`src/rtl/mm_ctrl_pkg.sv`:
```
// mm_ctrl_pkg: shared types and default sizes for the mm_systolic sequencer.
//   Holds the FSM state enum, the default array, element and address sizes,
//   and the packed operand vector type (ARRAY_N*DATA_W bits).
//   No ports; imported by the interface, the address generator and the top.

package mm_ctrl_pkg;

   localparam int ARRAY_N_DEF   = 8;
   localparam int DATA_W_DEF    = 8;
   localparam int ADDR_W_DEF    = 8;
   localparam int DRAIN_CYC_DEF = 16;

   typedef enum logic [2:0] {
      IDLE,
      FLUSH,
      ISSUE,
      TAIL,
      DRAIN,
      DONE
   } state_t;

   typedef logic [ARRAY_N_DEF*DATA_W_DEF-1:0] vec_t;

endpackage

```
`src/rtl/mm_systolic_ctrl_if.sv`:
```
// mm_systolic_ctrl_if: bundle between the sequencer, the scheduler, the two
// operand buffers and the systolic array.
//   scheduler side : start, k_len, a_base, b_base -> ctrl ; busy, done <- ctrl
//   A/B buffers    : *_rd_en, *_rd_addr <- ctrl ; *_rd_data -> ctrl (1-cycle latency)
//   array side     : row_bar, col_bar, bar_valid, flush <- ctrl
//   perf_cycles    : busy-cycle count of the current job, only when
//                    MM_CTRL_PERF_CNT_EN is defined.
// Modports: master = the sequencer, slave = its environment.

interface mm_systolic_ctrl_if
   import mm_ctrl_pkg::*;
#(
   parameter int ARRAY_N = ARRAY_N_DEF,
   parameter int DATA_W  = DATA_W_DEF,
   parameter int ADDR_W  = ADDR_W_DEF
);

   logic                      start;
   logic [ADDR_W:0]           k_len;
   logic [ADDR_W-1:0]         a_base;
   logic [ADDR_W-1:0]         b_base;
   logic                      a_rd_en;
   logic [ADDR_W-1:0]         a_rd_addr;
   logic [ARRAY_N*DATA_W-1:0] a_rd_data;
   logic                      b_rd_en;
   logic [ADDR_W-1:0]         b_rd_addr;
   logic [ARRAY_N*DATA_W-1:0] b_rd_data;
   logic [ARRAY_N*DATA_W-1:0] row_bar;
   logic [ARRAY_N*DATA_W-1:0] col_bar;
   logic                      bar_valid;
   logic                      flush;
   logic                      busy;
   logic                      done;
`ifdef MM_CTRL_PERF_CNT_EN
   logic [31:0]               perf_cycles;
`endif

   modport master (
      input  start, k_len, a_base, b_base, a_rd_data, b_rd_data,
      output a_rd_en, a_rd_addr, b_rd_en, b_rd_addr,
      output row_bar, col_bar, bar_valid, flush, busy, done
`ifdef MM_CTRL_PERF_CNT_EN
      , output perf_cycles
`endif
   );

   modport slave (
      output start, k_len, a_base, b_base, a_rd_data, b_rd_data,
      input  a_rd_en, a_rd_addr, b_rd_en, b_rd_addr,
      input  row_bar, col_bar, bar_valid, flush, busy, done
`ifdef MM_CTRL_PERF_CNT_EN
      , input perf_cycles
`endif
   );

endinterface

```
`src/rtl/mm_ctrl_addr_gen.sv`:
```
// mm_ctrl_addr_gen: operand buffer read-address counter.
//   clk, rst_n : clock, synchronous active-low reset
//   load, base : load the job base address
//   step       : advance to the next address after a read beat
//   addr       : current read address, wraps modulo 2^ADDR_W

module mm_ctrl_addr_gen #(
   parameter int ADDR_W = 8
) (
   input  logic              clk,
   input  logic              rst_n,
   input  logic              load,
   input  logic              step,
   input  logic [ADDR_W-1:0] base,
   output logic [ADDR_W-1:0] addr
);

   always_ff @(posedge clk) begin
      if (!rst_n) begin
         addr <= '0;
      end else if (load) begin
         addr <= base;
      end else if (step) begin
         addr <= addr + ADDR_W'(1);
      end
   end

endmodule

```
`src/rtl/mm_systolic_ctrl.sv`:
```
// mm_systolic_ctrl: sequencer for the ARRAY_N x ARRAY_N mm_systolic array.
//   clk    : clock
//   rst_n  : synchronous active-low reset; aborts any job without done
//   bus    : mm_systolic_ctrl_if.master (start/k_len/bases in, buffer reads,
//            row_bar/col_bar/bar_valid/flush to the array, busy/done out)
// Optional: define MM_CTRL_PERF_CNT_EN to add bus.perf_cycles, the busy-cycle
// count of the current job (cleared on accepted start, held after done).
// DRAIN_CYC must be at least 2*ARRAY_N so the array pipeline has emptied.
//
// state | meaning
// IDLE  | waiting for start
// FLUSH | one cycle, clears array accumulators
// ISSUE | k_len cycles of A/B buffer reads
// TAIL  | one cycle while the final read beat reaches the array
// DRAIN | array pipeline settle time
// DONE  | one cycle, completion
//
// All outputs are registered from the state, so they trail the state by one
// cycle; start is accepted only when the state is IDLE and busy has dropped,
// which also rejects a start in the cycle done is high.

module mm_systolic_ctrl
   import mm_ctrl_pkg::*;
#(
   parameter int ARRAY_N   = ARRAY_N_DEF,
   parameter int DATA_W    = DATA_W_DEF,
   parameter int ADDR_W    = ADDR_W_DEF,
   parameter int DRAIN_CYC = DRAIN_CYC_DEF
) (
   input  logic                clk,
   input  logic                rst_n,
   mm_systolic_ctrl_if.master  bus
);

   localparam int VEC_W   = ARRAY_N * DATA_W;
   localparam int DRAIN_W = $clog2(DRAIN_CYC + 1);

   state_t               state;
   state_t               state_nxt;
   logic [ADDR_W:0]      beat_cnt;
   logic [DRAIN_W-1:0]   drain_cnt;
   logic                 accept;

   logic                 rd_en_q;
   logic                 bar_valid_q;
   logic                 flush_q;
   logic                 busy_q;
   logic                 done_q;

   assign accept = (state == IDLE) && !busy_q && bus.start;

   always_ff @(posedge clk) begin
      if (!rst_n) begin
         state <= IDLE;
      end else begin
         state <= state_nxt;
      end
   end

   always_comb begin
      state_nxt = state;
      case (state)
         IDLE:    if (accept) state_nxt = FLUSH;
         FLUSH:   state_nxt = (beat_cnt == '0) ? DRAIN : ISSUE;
         ISSUE:   if (beat_cnt == (ADDR_W+1)'(1)) state_nxt = TAIL;
         TAIL:    state_nxt = DRAIN;
         DRAIN:   if (drain_cnt == '0) state_nxt = DONE;
         DONE:    state_nxt = IDLE;
         default: state_nxt = IDLE;
      endcase
   end

   // Beat and drain timers are down-counters with a terminal count of zero.
   // An empty job skips ISSUE and TAIL, so its drain is one cycle longer to
   // keep the job length at k_len + DRAIN_CYC + 3 busy cycles.
   always_ff @(posedge clk) begin
      if (!rst_n) begin
         beat_cnt  <= '0;
         drain_cnt <= '0;
      end else begin
         if (accept) begin
            beat_cnt <= bus.k_len;
         end else if (state == ISSUE) begin
            beat_cnt <= beat_cnt - (ADDR_W+1)'(1);
         end

         if (state == FLUSH && beat_cnt == '0) begin
            drain_cnt <= DRAIN_W'(DRAIN_CYC);
         end else if (state == TAIL) begin
            drain_cnt <= DRAIN_W'(DRAIN_CYC - 1);
         end else if (state == DRAIN) begin
            drain_cnt <= drain_cnt - DRAIN_W'(1);
         end
      end
   end

   always_ff @(posedge clk) begin
      if (!rst_n) begin
         rd_en_q     <= 1'b0;
         bar_valid_q <= 1'b0;
         flush_q     <= 1'b0;
         busy_q      <= 1'b0;
         done_q      <= 1'b0;
      end else begin
         rd_en_q     <= (state == ISSUE);
         bar_valid_q <= rd_en_q;
         flush_q     <= (state == FLUSH);
         busy_q      <= (state != IDLE);
         done_q      <= (state == DONE);
      end
   end

   // Address advances after every issued beat, so the first beat reads base.
   mm_ctrl_addr_gen #(.ADDR_W(ADDR_W)) u_addr_a (
      .clk   (clk),
      .rst_n (rst_n),
      .load  (accept),
      .step  (rd_en_q),
      .base  (bus.a_base),
      .addr  (bus.a_rd_addr)
   );

   mm_ctrl_addr_gen #(.ADDR_W(ADDR_W)) u_addr_b (
      .clk   (clk),
      .rst_n (rst_n),
      .load  (accept),
      .step  (rd_en_q),
      .base  (bus.b_base),
      .addr  (bus.b_rd_addr)
   );

   assign bus.a_rd_en   = rd_en_q;
   assign bus.b_rd_en   = rd_en_q;
   assign bus.bar_valid = bar_valid_q;
   assign bus.flush     = flush_q;
   assign bus.busy      = busy_q;
   assign bus.done      = done_q;

   // Read data arrives one cycle after rd_en, exactly when bar_valid is up.
   assign bus.row_bar = bar_valid_q ? bus.a_rd_data : {VEC_W{1'b0}};
   assign bus.col_bar = bar_valid_q ? bus.b_rd_data : {VEC_W{1'b0}};

`ifdef MM_CTRL_PERF_CNT_EN
   logic [31:0] perf_q;

   // Counts cycles in which busy will be high; stops once the FSM is back
   // in IDLE, so the total is final in the done cycle and held afterwards.
   always_ff @(posedge clk) begin
      if (!rst_n) begin
         perf_q <= '0;
      end else if (accept) begin
         perf_q <= '0;
      end else if (state != IDLE) begin
         perf_q <= perf_q + 32'd1;
      end
   end

   assign bus.perf_cycles = perf_q;
`endif

endmodule

```
`src/flat_wrapper.sv`:
```
// flat-port wrapper written by rule: the top's interface ports become plain ports
module mm_systolic_ctrl_flat import mm_ctrl_pkg::*;
#(
   parameter int ARRAY_N   = ARRAY_N_DEF,
   parameter int DATA_W    = DATA_W_DEF,
   parameter int ADDR_W    = ADDR_W_DEF,
   parameter int DRAIN_CYC = DRAIN_CYC_DEF
)
  (clk, rst_n, bus_start, bus_k_len, bus_a_base, bus_b_base, bus_a_rd_data, bus_b_rd_data, bus_a_rd_en, bus_a_rd_addr, bus_b_rd_en, bus_b_rd_addr, bus_row_bar, bus_col_bar, bus_bar_valid, bus_flush, bus_busy, bus_done);
  mm_systolic_ctrl_if #(.ARRAY_N(ARRAY_N), .DATA_W(DATA_W), .ADDR_W(ADDR_W)) bus_i ();
  input  logic clk;
  input  logic rst_n;
  input wire logic [$bits(bus_i.start)-1:0] bus_start;
  input wire logic [$bits(bus_i.k_len)-1:0] bus_k_len;
  input wire logic [$bits(bus_i.a_base)-1:0] bus_a_base;
  input wire logic [$bits(bus_i.b_base)-1:0] bus_b_base;
  input wire logic [$bits(bus_i.a_rd_data)-1:0] bus_a_rd_data;
  input wire logic [$bits(bus_i.b_rd_data)-1:0] bus_b_rd_data;
  output wire logic [$bits(bus_i.a_rd_en)-1:0] bus_a_rd_en;
  output wire logic [$bits(bus_i.a_rd_addr)-1:0] bus_a_rd_addr;
  output wire logic [$bits(bus_i.b_rd_en)-1:0] bus_b_rd_en;
  output wire logic [$bits(bus_i.b_rd_addr)-1:0] bus_b_rd_addr;
  output wire logic [$bits(bus_i.row_bar)-1:0] bus_row_bar;
  output wire logic [$bits(bus_i.col_bar)-1:0] bus_col_bar;
  output wire logic [$bits(bus_i.bar_valid)-1:0] bus_bar_valid;
  output wire logic [$bits(bus_i.flush)-1:0] bus_flush;
  output wire logic [$bits(bus_i.busy)-1:0] bus_busy;
  output wire logic [$bits(bus_i.done)-1:0] bus_done;
  assign bus_i.start = bus_start;
  assign bus_i.k_len = bus_k_len;
  assign bus_i.a_base = bus_a_base;
  assign bus_i.b_base = bus_b_base;
  assign bus_i.a_rd_data = bus_a_rd_data;
  assign bus_i.b_rd_data = bus_b_rd_data;
  assign bus_a_rd_en = bus_i.a_rd_en;
  assign bus_a_rd_addr = bus_i.a_rd_addr;
  assign bus_b_rd_en = bus_i.b_rd_en;
  assign bus_b_rd_addr = bus_i.b_rd_addr;
  assign bus_row_bar = bus_i.row_bar;
  assign bus_col_bar = bus_i.col_bar;
  assign bus_bar_valid = bus_i.bar_valid;
  assign bus_flush = bus_i.flush;
  assign bus_busy = bus_i.busy;
  assign bus_done = bus_i.done;
  mm_systolic_ctrl #(.ARRAY_N(ARRAY_N), .DATA_W(DATA_W), .ADDR_W(ADDR_W), .DRAIN_CYC(DRAIN_CYC)) u_core (.clk(clk), .rst_n(rst_n), .bus(bus_i));
endmodule
```
`config.mk`:
```
export PLATFORM = ihp-sg13g2
export DESIGN_NAME = mm_systolic_ctrl_flat
export DESIGN_NICKNAME = d
export VERILOG_FILES = /design/src/rtl/mm_ctrl_pkg.sv /design/src/rtl/mm_systolic_ctrl_if.sv /design/src/rtl/mm_ctrl_addr_gen.sv /design/src/rtl/mm_systolic_ctrl.sv /design/src/flat_wrapper.sv
export SDC_FILE = /design/constraint.sdc
export NUM_CORES = 1
export LEC_CHECK = 0
export BUFFER_PORTS_ARGS = -buffer_cell sg13g2_buf_2
export CAP_MARGIN = 20
export CORE_ASPECT_RATIO = 1.4
export CORE_MARGIN = 22
export CORE_UTILIZATION = 43
export CTS_BUF_LIST = sg13g2_buf_8
export DETAILED_ROUTE_END_ITERATION = 10
export PLACE_DENSITY = 0.94
export RECOVER_POWER = 100
export SLEW_MARGIN = 30
export SYNTH_ARGS = -nofsm -noshare
export SYNTH_HDL_FRONTEND = slang
export SYNTH_SLANG_ARGS = --single-unit
```
`constraint.sdc`:
```
create_clock -name clk -period 1.7 [get_ports clk]
set_input_delay 0.17 -clock clk [delete_from_list [all_inputs] [get_ports clk]]
set_output_delay 0.17 -clock clk [all_outputs]
set_load 0.1 [all_outputs]
```
==> out/qor.txt, run 1 <==
Die area: 23,000 sq um
Crit path DAT: 1.32 ns
Area growth from synthesis to layout: 61.58%
Dominant synthesized flop cell: dfrbpq_1
Yosys top cell area share: 0.3765
CP startpoint kind: flip-flop
Share of cells above drive strength 1: 0.2286
Worst Max-Slew Pin Slew: 0.4767 ns
Synth area leader: dfrbpq_1
Placed Cells: 724
Setup TNS: 0 ns
Power Density: 564.8 nW/um^2
Die Wd: 134.6 microns
Leakage: 0.2397 uW
Worst skew pair latency: 0.17 ns
Worst Setup SP: u_core.bus.bar_valid
Final nets: 891
H-tree depth: 3
Rel. slew slack: 0.8099
Starting Density: 0.4392
Post-Synthesis Cell Area: 4944 sq um
Via-to-Cell Ratio: 5.268
Clock root cell: buf_8
Slowest stage cell on the critical path: buf_1
Crit path cell chain: buf_1 > buf_1 > buf_1 > and2_1 > buf_1
Inserted Clock Buffers: 9
Routability cong.: 0.7661
DR WL Metal4: 1180 microns
Setup repair bufs after CTS: 0
IO Count: 306
Reg2Reg Setup Slack: 0.50 ns
Post-Syn Instances: 372
WHS Endpoint: u_core.u_addr_b.addr[3]
Via count: 3,872
Max Fclk: 672.8 MHz
Crit path largest cell delay: 0.35 ns
CTS tree: built
RSZ-0062 raised after global routing: no
RR Startpoint: u_core.state[1]
Max VDD drop: 6.791 mV
Detail Route Metal3 WL: 10,780 microns
Crit. End Element: output pin
Setup Skew: 0.002398 ns
Final hold slack: 0.1728 ns
CP required: 1.53 ns
Number of distinct library cells after synthesis: 27
Final Cycle Share: 0.8744
WL Metal2: 10,980 microns
Synth warn: 1
TAP cells: 0
Worst-path clk slew: 0.03 ns
Worst Path Max Fanout: 8
Diodes inserted: 0
First-pass GRT wire length: 30,600 microns
Hold_buf cts: 0
TritonCTS sink count: 38
Vias in the first global route: 3,397
1st-iter DRT viols: 226
Bufs and invs on worst path: 4
Core area: 11,260 sq um
Antenna violations before repair: 0
Hpwl dp: 21,200 microns
Max Cap Viol: 0
Drt total wl: 22,950 microns
Top sig layer: Metal4
Final Slew Violations: 0
Avg WL per Cell: 31.22 microns
Worst reg2reg endpoint: u_core.u_addr_b.addr[6]
Total track usage: 0.1308
#FFs+latches synth: 38
Worst hold path class: primary input to flip-flop
Final hold vios: 0
Maximum number of pins on one net before global-route repair: 9
IO Port Bufs: 305
Area contributors post-synth: dfrbpq_1 38%, and2_1 25%, a21oi_1 5.7%
Most frequent cell on the critical path: buf_1
CTS Buffer Depth: 2
Chip Height: 170.9 microns
Register area share after synthesis: 0.3765
Crit-path leading delay family: buffers and inverters
Fin crit period: 1.486 ns
Routed Antenna Nets: 0
Std cell rows: 33
GR Overflow Total: 0
R2R depth: 6
Post-Layout Cell Count: 735
Crit path kind: flip-flop to output pin
Pre-Repair DR Iteration Count: 4
Drt drc: 0
Avg Cell Area, Syn: 13.29 sq um
Status: finished, final reports clean
Hold Startpoint: bus_b_base[3]
Final Setup Violations: 0
Hold Crit Depth: 3
Fillcell total: 653
Max-fanout violation count: 0
CTS resizes: 0
worst reg2reg max path, stage by stage, from the launching register on:
cell and delay (ns):
dfrbpq_1 0.24, nor3_1 0.18, nand2_1 0.14, buf_1 0.17, buf_1 0.17, o21ai_1 0.13, a21oi_1 0.05
through the flow:
| stage | utilization | area, sq um | total power (uW) | setup slack [ns] |
|---|---|---|---|---|
| after CTS | 0.7345 | 8268 | 4580 | 0.3612 |
| final | 0.7097 | 7989 | 4512 | 0.2136 |
| after global routing | 0.7097 | 7989 | 4719 | 0.1341 |
| after detailed placement | 0.7147 | 8045 | 3943 | 0.5479 |
| after global placement | 0.7147 | 8045 | 3867 | 0.5939 |
| after floorplan | - | 5213 | 3362 | 0.3250 |
how the worst max path moves through the flow:
stage / cells after the start / slack [ns] / to
after floorplan: 3 / 0.33 / bus_row_bar[42]
after global placement: 5 / 0.59 / bus_col_bar[6]
after detailed placement: 4 / 0.55 / u_core.u_addr_b.addr[5]
after CTS: 5 / 0.36 / bus_col_bar[6]
after global routing: 5 / 0.13 / bus_col_bar[62]
final: 5 / 0.21 / bus_col_bar[37]
metal layers:
metal	GRT usage	vias to the layer above
Metal5	0	-
Metal4	0.005804	0
Metal2	0.3346	1757
Metal1	-	1931
Metal3	0.1999	184
area by class of cell:
type / count / area, sq um / area share
flip-flops and latches: 38 / 1862 / 0.2330
repair buffers: 342 / 2767 / 0.3464
clock buffers: 9 / 212.3 / 0.02657
inverters: 15 / 81.65 / 0.01022
tie cells: 38 / 275.8 / 0.03452
clock inverters: 2 / 10.89 / 0.001363
multi-input cells: 291 / 2780 / 0.3479
registers in the layout, summed over array words and instances, names as in the netlist:
| register | cells |
|---|---|
| u_core.bus.bar_valid | 1 |
| u_core.bus.busy | 1 |
| u_core.u_addr_a.addr | 8 |
| u_core.u_addr_b.addr | 8 |
| u_core.bus.done | 1 |
| u_core.bus.a_rd_en | 1 |
| u_core.state | 3 |
| u_core.drain_cnt | 5 |
| u_core.bus.flush | 1 |
| u_core.beat_cnt | 9 |
power breakdown:
| part | switching, uW | internal (uW) |
|---|---|---|
| clock network | 241 | 392 |
| registers | 176 | 1620 |
| logic | 1560 | 528 |
| total | 1980 | 2540 |
layout by cell type (no fill, tap or decap):
master	n
a22oi_1	4
nor3_2	2
buf_2	157
and4_1	2
a21oi_1	31
a21o_1	2
nor2_1	16
nand4_1	5
a221oi_1	5
nor2b_1	2
nand2_1	20
nor3_1	4
nand3b_1	2
dfrbpq_1	38
nand3_1	10
inv_1	17
nand2b_1	1
buf_8	9
tiehi	38
and2_1	136
xnor2_1	10
xor2_1	8
and3_1	3
buf_1	185
o21ai_1	22
nor4_1	5
or3_1	1
cells in the mapped netlist, drive strengths merged, types with 2 or more instances:
library cell / count
a21o: 2
a21oi: 31
a221oi: 5
a22oi: 4
and2: 136
and3: 3
and4: 2
buf: 27
dfrbpq: 38
inv: 15
nand2: 20
nand3: 10
nand3b: 2
nand4: 5
nor2: 16
nor2b: 2
nor3: 6
nor4: 5
o21ai: 22
xnor2: 10
xor2: 8
logic make-up (layout without fill, tap and decap cells):
family                    count (synthesis)  after routing  share of synthesized area
AOI/OAI and AO/OA                        64             64                     0.1258
and+or+nand+nor                         209            209                     0.3835
xor gates and xnor gates                 18             18                    0.05285
other                                     1             38                   0.001468
DFF                                      38             38                     0.3765
buffers and inverters                    42            368                    0.05982
(Power assumes the default switching activity.)
==> run 2, diff against run 1 <==
--- a/config.mk
+++ b/config.mk
@@ -14,6 +14,7 @@
 export DETAILED_ROUTE_END_ITERATION = 10
 export PLACE_DENSITY = 0.94
 export RECOVER_POWER = 100
+export SETUP_SLACK_MARGIN = 0.3
 export SLEW_MARGIN = 30
 export SYNTH_ARGS = -nofsm -noshare
 export SYNTH_HDL_FRONTEND = slang
==> run 2 against run 1 <==
  * Power rose by 0.67%
  * Sequential share of layout area decreased by 0.50 points
  * Highest routed layer is now Metal5
  * Sequential cell count unchanged
  * Critical endpoint is now bus_col_bar[57]
  * Worst hold slack barely moved
==> out/qor.txt, run 2 (same netlist as run 1, synthesis figures left out) <==
Status: finished, final reports clean
Rel. slew slack: 0.8109
Via count: 4,065
CP startpoint kind: flip-flop
Slowest stage cell on the critical path: buf_1
Clock network fraction of design power: 0.139
Crit path largest cell delay: 0.35 ns
CP required: 1.53 ns
Avg WL per Cell: 33.29 microns
Leakage: 0.2438 uW
RR Startpoint: u_core.state[1]
Final Setup Violations: 0
Pint: 2550 uW
Final Slew Violations: 0
Combinational Power Share: 0.466
RSZ-0062 raised after global routing: no
Max Fclk: 667.4 MHz
Die area: 23,000 sq um
Maximum number of pins on one net before global-route repair: 9
Setup Skew: 0.002443 ns
Most frequent cell on the critical path: buf_1
Final Cycle Share: 0.8814
Hpwl dp: 21,200 microns
Sw power: 1992 uW
Max VDD drop: 6.794 mV
Antenna violations before repair: 0
Crit path DAT: 1.33 ns
Hold_buf cts: 0
Worst Path Max Fanout: 8
IO Count: 306
Max-fanout violation count: 0
Hold Crit Depth: 3
R2R depth: 6
Area occupied by registers: 1862 sq um
TritonCTS sink count: 38
Share of cells above drive strength 1: 0.2626
Most frequent cells in the layout: 160 x buf_1, 158 x buf_2, 136 x and2_1
Worst Setup SP: u_core.bus.bar_valid
Crit path kind: flip-flop to output pin
Pre-Repair DR Iteration Count: 4
Crit path cell chain: buf_1 > buf_1 > buf_1 > and2_1 > buf_1
Worst-path clk slew: 0.03 ns
Final nets: 891
Diodes inserted: 0
Top flop regs: u_core.beat_cnt x9, u_core.u_addr_a.addr x8, u_core.u_addr_b.addr x8
Vias in the first global route: 3,397
Footprint of the multi-input gates: 2780 sq um
Via-to-Cell Ratio: 5.531
Fin crit period: 1.498 ns
Drt drc: 0
Drt total wl: 24,470 microns
Max Cap Viol: 0
Final hold vios: 0
Std cell rows: 33
Starting Density: 0.4392
Crit-path leading delay family: buffers and inverters
Routability cong.: 0.7661
Worst hold path class: primary input to flip-flop
CTS tree: built
Total track usage: 0.1308
Core area: 11,260 sq um
1st-iter DRT viols: 321
Final Util: 0.7253
Clock root cell: buf_8
Routed Antenna Nets: 0
CTS Buffer Depth: 2
Switching share of total power: 0.4384
Setup TNS: 0 ns
Final Cell Area: 8165 sq um
TAP cells: 0
Bufs and invs on worst path: 4
Die Wd: 134.6 microns
Worst Max-Slew Pin Slew: 0.4742 ns
Placed inst area: 8045 sq um
Chip Height: 170.9 microns
Fillcell total: 592
Commonest non-fill, non-tap cell in the layout: buf_1
Power Density: 556.3 nW/um^2
Top reg by flops: u_core.beat_cnt
Reg2Reg Setup Slack: 0.50 ns
Worst skew pair latency: 0.17 ns
First-pass GRT wire length: 30,600 microns
Worst reg2reg endpoint: u_core.u_addr_b.addr[6]
Seq pwr share: 0.394
Area growth from synthesis to layout: 65.14%
Inserted Clock Buffers: 9
Max reg flops: 9
IO Port Bufs: 305
Worst path depth: 5
H-tree depth: 3
Crit. End Element: output pin
Critical Path End: bus_col_bar[57]
GR Overflow Total: 0
==> run 2: worst reg2reg max path, delay by kind of cell (launching register included) <==
family / cells / stage delay, ns
buffers and inverters: 2 / 0.34
AND/OR/NAND/NOR: 2 / 0.32
flip-flops: 1 / 0.25
AO/OA/AOI/OAI: 2 / 0.18
==> run 2: final cells by class <==
type	count	area share
clock buffers	9	0.02600
clock inverters	2	0.001333
tie cells	38	0.03378
repair buffers	342	0.3604
flip-flops and latches	38	0.2280
multi-input cells	291	0.3404
inverters	15	0.01000
==> run 2: per-layer routing <==
metal	up-vias	track usage	routed length [microns]
Metal5	-	0	1
Metal4	2	0.005804	1672
Metal2	1899	0.3346	11540
Metal1	1930	-	-
Metal3	234	0.1999	11260
==> run 2: worst min-delay path by stage <==
stage                            start                 endpoint
floorplan                bus_a_base[1]  u_core.u_addr_a.addr[1]
global placement    u_core.beat_cnt[6]       u_core.beat_cnt[6]
detailed placement  u_core.beat_cnt[1]       u_core.beat_cnt[1]
CTS                      bus_b_base[3]  u_core.u_addr_b.addr[3]
global route             bus_b_base[0]  u_core.u_addr_b.addr[0]
finish                   bus_b_base[3]  u_core.u_addr_b.addr[3]
==> run 2: power groups by stage <==
stage	clock network (uW)	registers, uW	logic [uW]
floorplan	0	2200	1160
global placement	0	1780	2080
detailed placement	0	1800	2140
CTS	639	1790	2150
global route	680	1820	2250
finish	632	1790	2120
==> run 2: what timing repair did <==
action	in CTS	in global routing
endpoints found under the hold margin	0	0
setup buffers	0	0
endpoints found under the setup margin	0	34
gates resized for setup	0	34
==> run 2: per-stage QoR <==
stage	setup WS, ns	power (uW)	hold slack [ns]	std cells
6_report	0.2017	4542	0.1731	735
3_5_place_dp	0.5479	3943	0.3246	724
5_1_grt	0.1276	4745	0.1691	735
3_3_place_gp	0.5939	3867	0.3024	724
2_1_floorplan	0.3250	3362	0.2730	409
4_1_cts	0.3612	4580	0.1631	735
==> run 3, diff against run 2 <==
--- a/config.mk
+++ b/config.mk
@@ -12,10 +12,11 @@
 export CORE_UTILIZATION = 43
 export CTS_BUF_LIST = sg13g2_buf_8
 export DETAILED_ROUTE_END_ITERATION = 10
-export PLACE_DENSITY = 0.94
+export PLACE_DENSITY = 0.93
 export RECOVER_POWER = 100
 export SETUP_SLACK_MARGIN = 0.3
 export SLEW_MARGIN = 30
 export SYNTH_ARGS = -nofsm -noshare
 export SYNTH_HDL_FRONTEND = slang
+export SYNTH_HIERARCHICAL = 1
 export SYNTH_SLANG_ARGS = --single-unit
==> run 3 against run 2 <==
  * Routed wire length up 1.5%
  * Area after synthesis up 2.5%
  * Register-to-register slack worse by 0.19 ns
  * Critical path type unchanged
==> out/qor.txt, run 3 <==
Status: finished, final reports clean
Leakage: 0.2453 uW
Setup Skew: 0.003126 ns
Synth area leader: dfrbpq_1
Hold Startpoint: bus_b_base[4]
Avg Cell Area, Syn: 13.40 sq um
Final nets: 901
Crit. End Element: output pin
Routability cong.: 0.7677
Final Slew Violations: 0
Via-to-Cell Ratio: 5.330
Drt drc: 0
Number of distinct library cells after synthesis: 28
Share of cells above drive strength 1: 0.2430
Register area share after synthesis: 0.3675
Top reg by flops: u_core/beat_cnt
CP required: 1.53 ns
Maximum number of pins on one net before global-route repair: 9
GR Overflow Total: 0
Fin crit period: 1.483 ns
Clock root cell: buf_8
IO Port Bufs: 305
Power Density: 625.1 nW/um^2
Worst Setup SP: u_core/bus.bar_valid
Yosys top cell area share: 0.3675
Worst hold path class: primary input to flip-flop
Max reg flops: 9
Max-fanout violation count: 0
Hpwl dp: 22,420 microns
Pwr Total: 5120 uW
Die area: 23,400 sq um
Area contributors post-synth: dfrbpq_1 37%, and2_1 25%, o21ai_1 6.1%
Dominant synthesized flop cell: dfrbpq_1
CTS Buffer Depth: 2
Post-Syn Instances: 378
Routed Antenna Nets: 0
Setup repair bufs after CTS: 0
RSZ-0062 raised after global routing: no
Max Cap Viol: 0
Crit path DAT: 1.31 ns
Most frequent cells in the layout: 177 x buf_1, 161 x buf_2, 138 x and2_1
Std cell rows: 33
CTS tree: built
Total track usage: 0.1383
Commonest non-fill, non-tap cell in the layout: buf_1
RR Startpoint: u_core/beat_cnt[0]
Chip Height: 172.4 microns
Slowest stage cell on the critical path: buf_1
Final Cycle Share: 0.8722
#FFs+latches synth: 38
Avg WL per Cell: 33.33 microns
Worst-path clk slew: 0.03 ns
Post-synth top cells: 138 x and2_1, 38 x dfrbpq_1, 34 x o21ai_1, 29 x a21oi_1, 22 x buf_1
Post-Synthesis Cell Area: 5066 sq um
Final Setup Violations: 0
First-pass GRT wire length: 32,570 microns
Most frequent cell on the critical path: buf_1
H-tree depth: 3
Synth warn: 6
Crit path largest cell delay: 0.35 ns
Final hold vios: 0
Vias in the first global route: 3,628
Worst Max-Slew Pin Slew: 0.5132 ns
Die Wd: 135.7 microns
CP startpoint kind: flip-flop
Crit path cell chain: buf_1 > buf_1 > buf_1 > and2_1 > buf_1
Area growth from synthesis to layout: 61.68%
IO Count: 306
Rel. slew slack: 0.7953
Via count: 3,971
Max Fclk: 674.5 MHz
Top flop regs: u_core/beat_cnt x9, u_core/u_addr_a/addr x8, u_core/u_addr_b/addr x8
Count leader, synth: and2_1
Worst skew pair latency: 0.17 ns
Diodes inserted: 0
Core area: 11,380 sq um
Fillcell total: 631
TritonCTS sink count: 38
Antenna violations before repair: 0
1st-iter DRT viols: 332
Starting Density: 0.4453
Setup TNS: 0 ns
Drt total wl: 24,830 microns
Worst Path Max Fanout: 7
TAP cells: 0
Pre-Repair DR Iteration Count: 5
Crit path kind: flip-flop to output pin
Max VDD drop: 7.598 mV
Inserted Clock Buffers: 9
==> run 3: worst paths after layout <==
path	to	slack, ns	depth (start not counted)
worst max-delay path	bus_col_bar[4]	0.22	5
worst min-delay path	u_core/u_addr_b/addr[4]	0.20	3
worst max register to register	u_core/drain_cnt[1]	0.31	4
worst min register to register	u_core/beat_cnt[4]	0.33	2
==> run 3: worst max-delay path, delay by kind of cell, from the launching register on <==
kind	cells	cell delay, ns
buffers and inverters	4	0.83
flip-flops	1	0.20
AND/OR/NAND/NOR	1	0.11
==> run 3: through the flow <==
stage                     utilization  area [sq um]  setup WS, ns  instances  hold WS (ns)
final                          0.7199          8190        0.2173        745        0.1988
after global routing           0.7199          8190        0.1444        745        0.1970
after CTS                      0.7392          8410        0.3234        745        0.1886
after detailed placement       0.7196          8187        0.5126        734        0.3229
after global placement         0.7196          8187        0.5648        734        0.3088
after floorplan                     -          5320        0.3250        413        0.2873
==> run 3: cells by family after synthesis <==
| kind of cell | after synthesis | synth area share |
|---|---|---|
| buf+inv | 35 | 0.05086 |
| flops | 38 | 0.3675 |
| simple gates | 214 | 0.3958 |
| other cells | 3 | 0.004298 |
| compound gates | 68 | 0.1243 |
| xor+xnor | 20 | 0.05731 |
==> run 3: report_power, final <==
group          total (uW)  internal (uW)  switching (uW)
combinational        2610            660            1950
sequential           1890           1670             221
clock                 621            391             230
total                5120           2720            2400
==> run 3: metal layers <==
metal / track usage / vias up / wire [microns]
Metal1: - / 1993 / -
Metal2: 0.3166 / 1797 / 10420
Metal3: 0.2310 / 181 / 12620
Metal4: 0.01773 / 0 / 1794
Metal5: 0 / - / 0
==> run 3: layout make-up <==
| type | count | area (sq um) | area share |
|---|---|---|---|
| tie | 38 | 275.8 | 0.03367 |
| clock buffer | 9 | 212.3 | 0.02592 |
| inverter | 10 | 54.43 | 0.006646 |
| timing repair buffer | 346 | 2861 | 0.3494 |
| clock inverter | 2 | 10.89 | 0.001329 |
| sequential | 38 | 1862 | 0.2273 |
| multi-input combinational | 302 | 2914 | 0.3558 |
==> run 3: repair_timing <==
item / 4_1_cts / 5_1_grt
setup endpoints to repair: 0 / 17
hold buffers: 0 / 0
resized for setup: 0 / 13
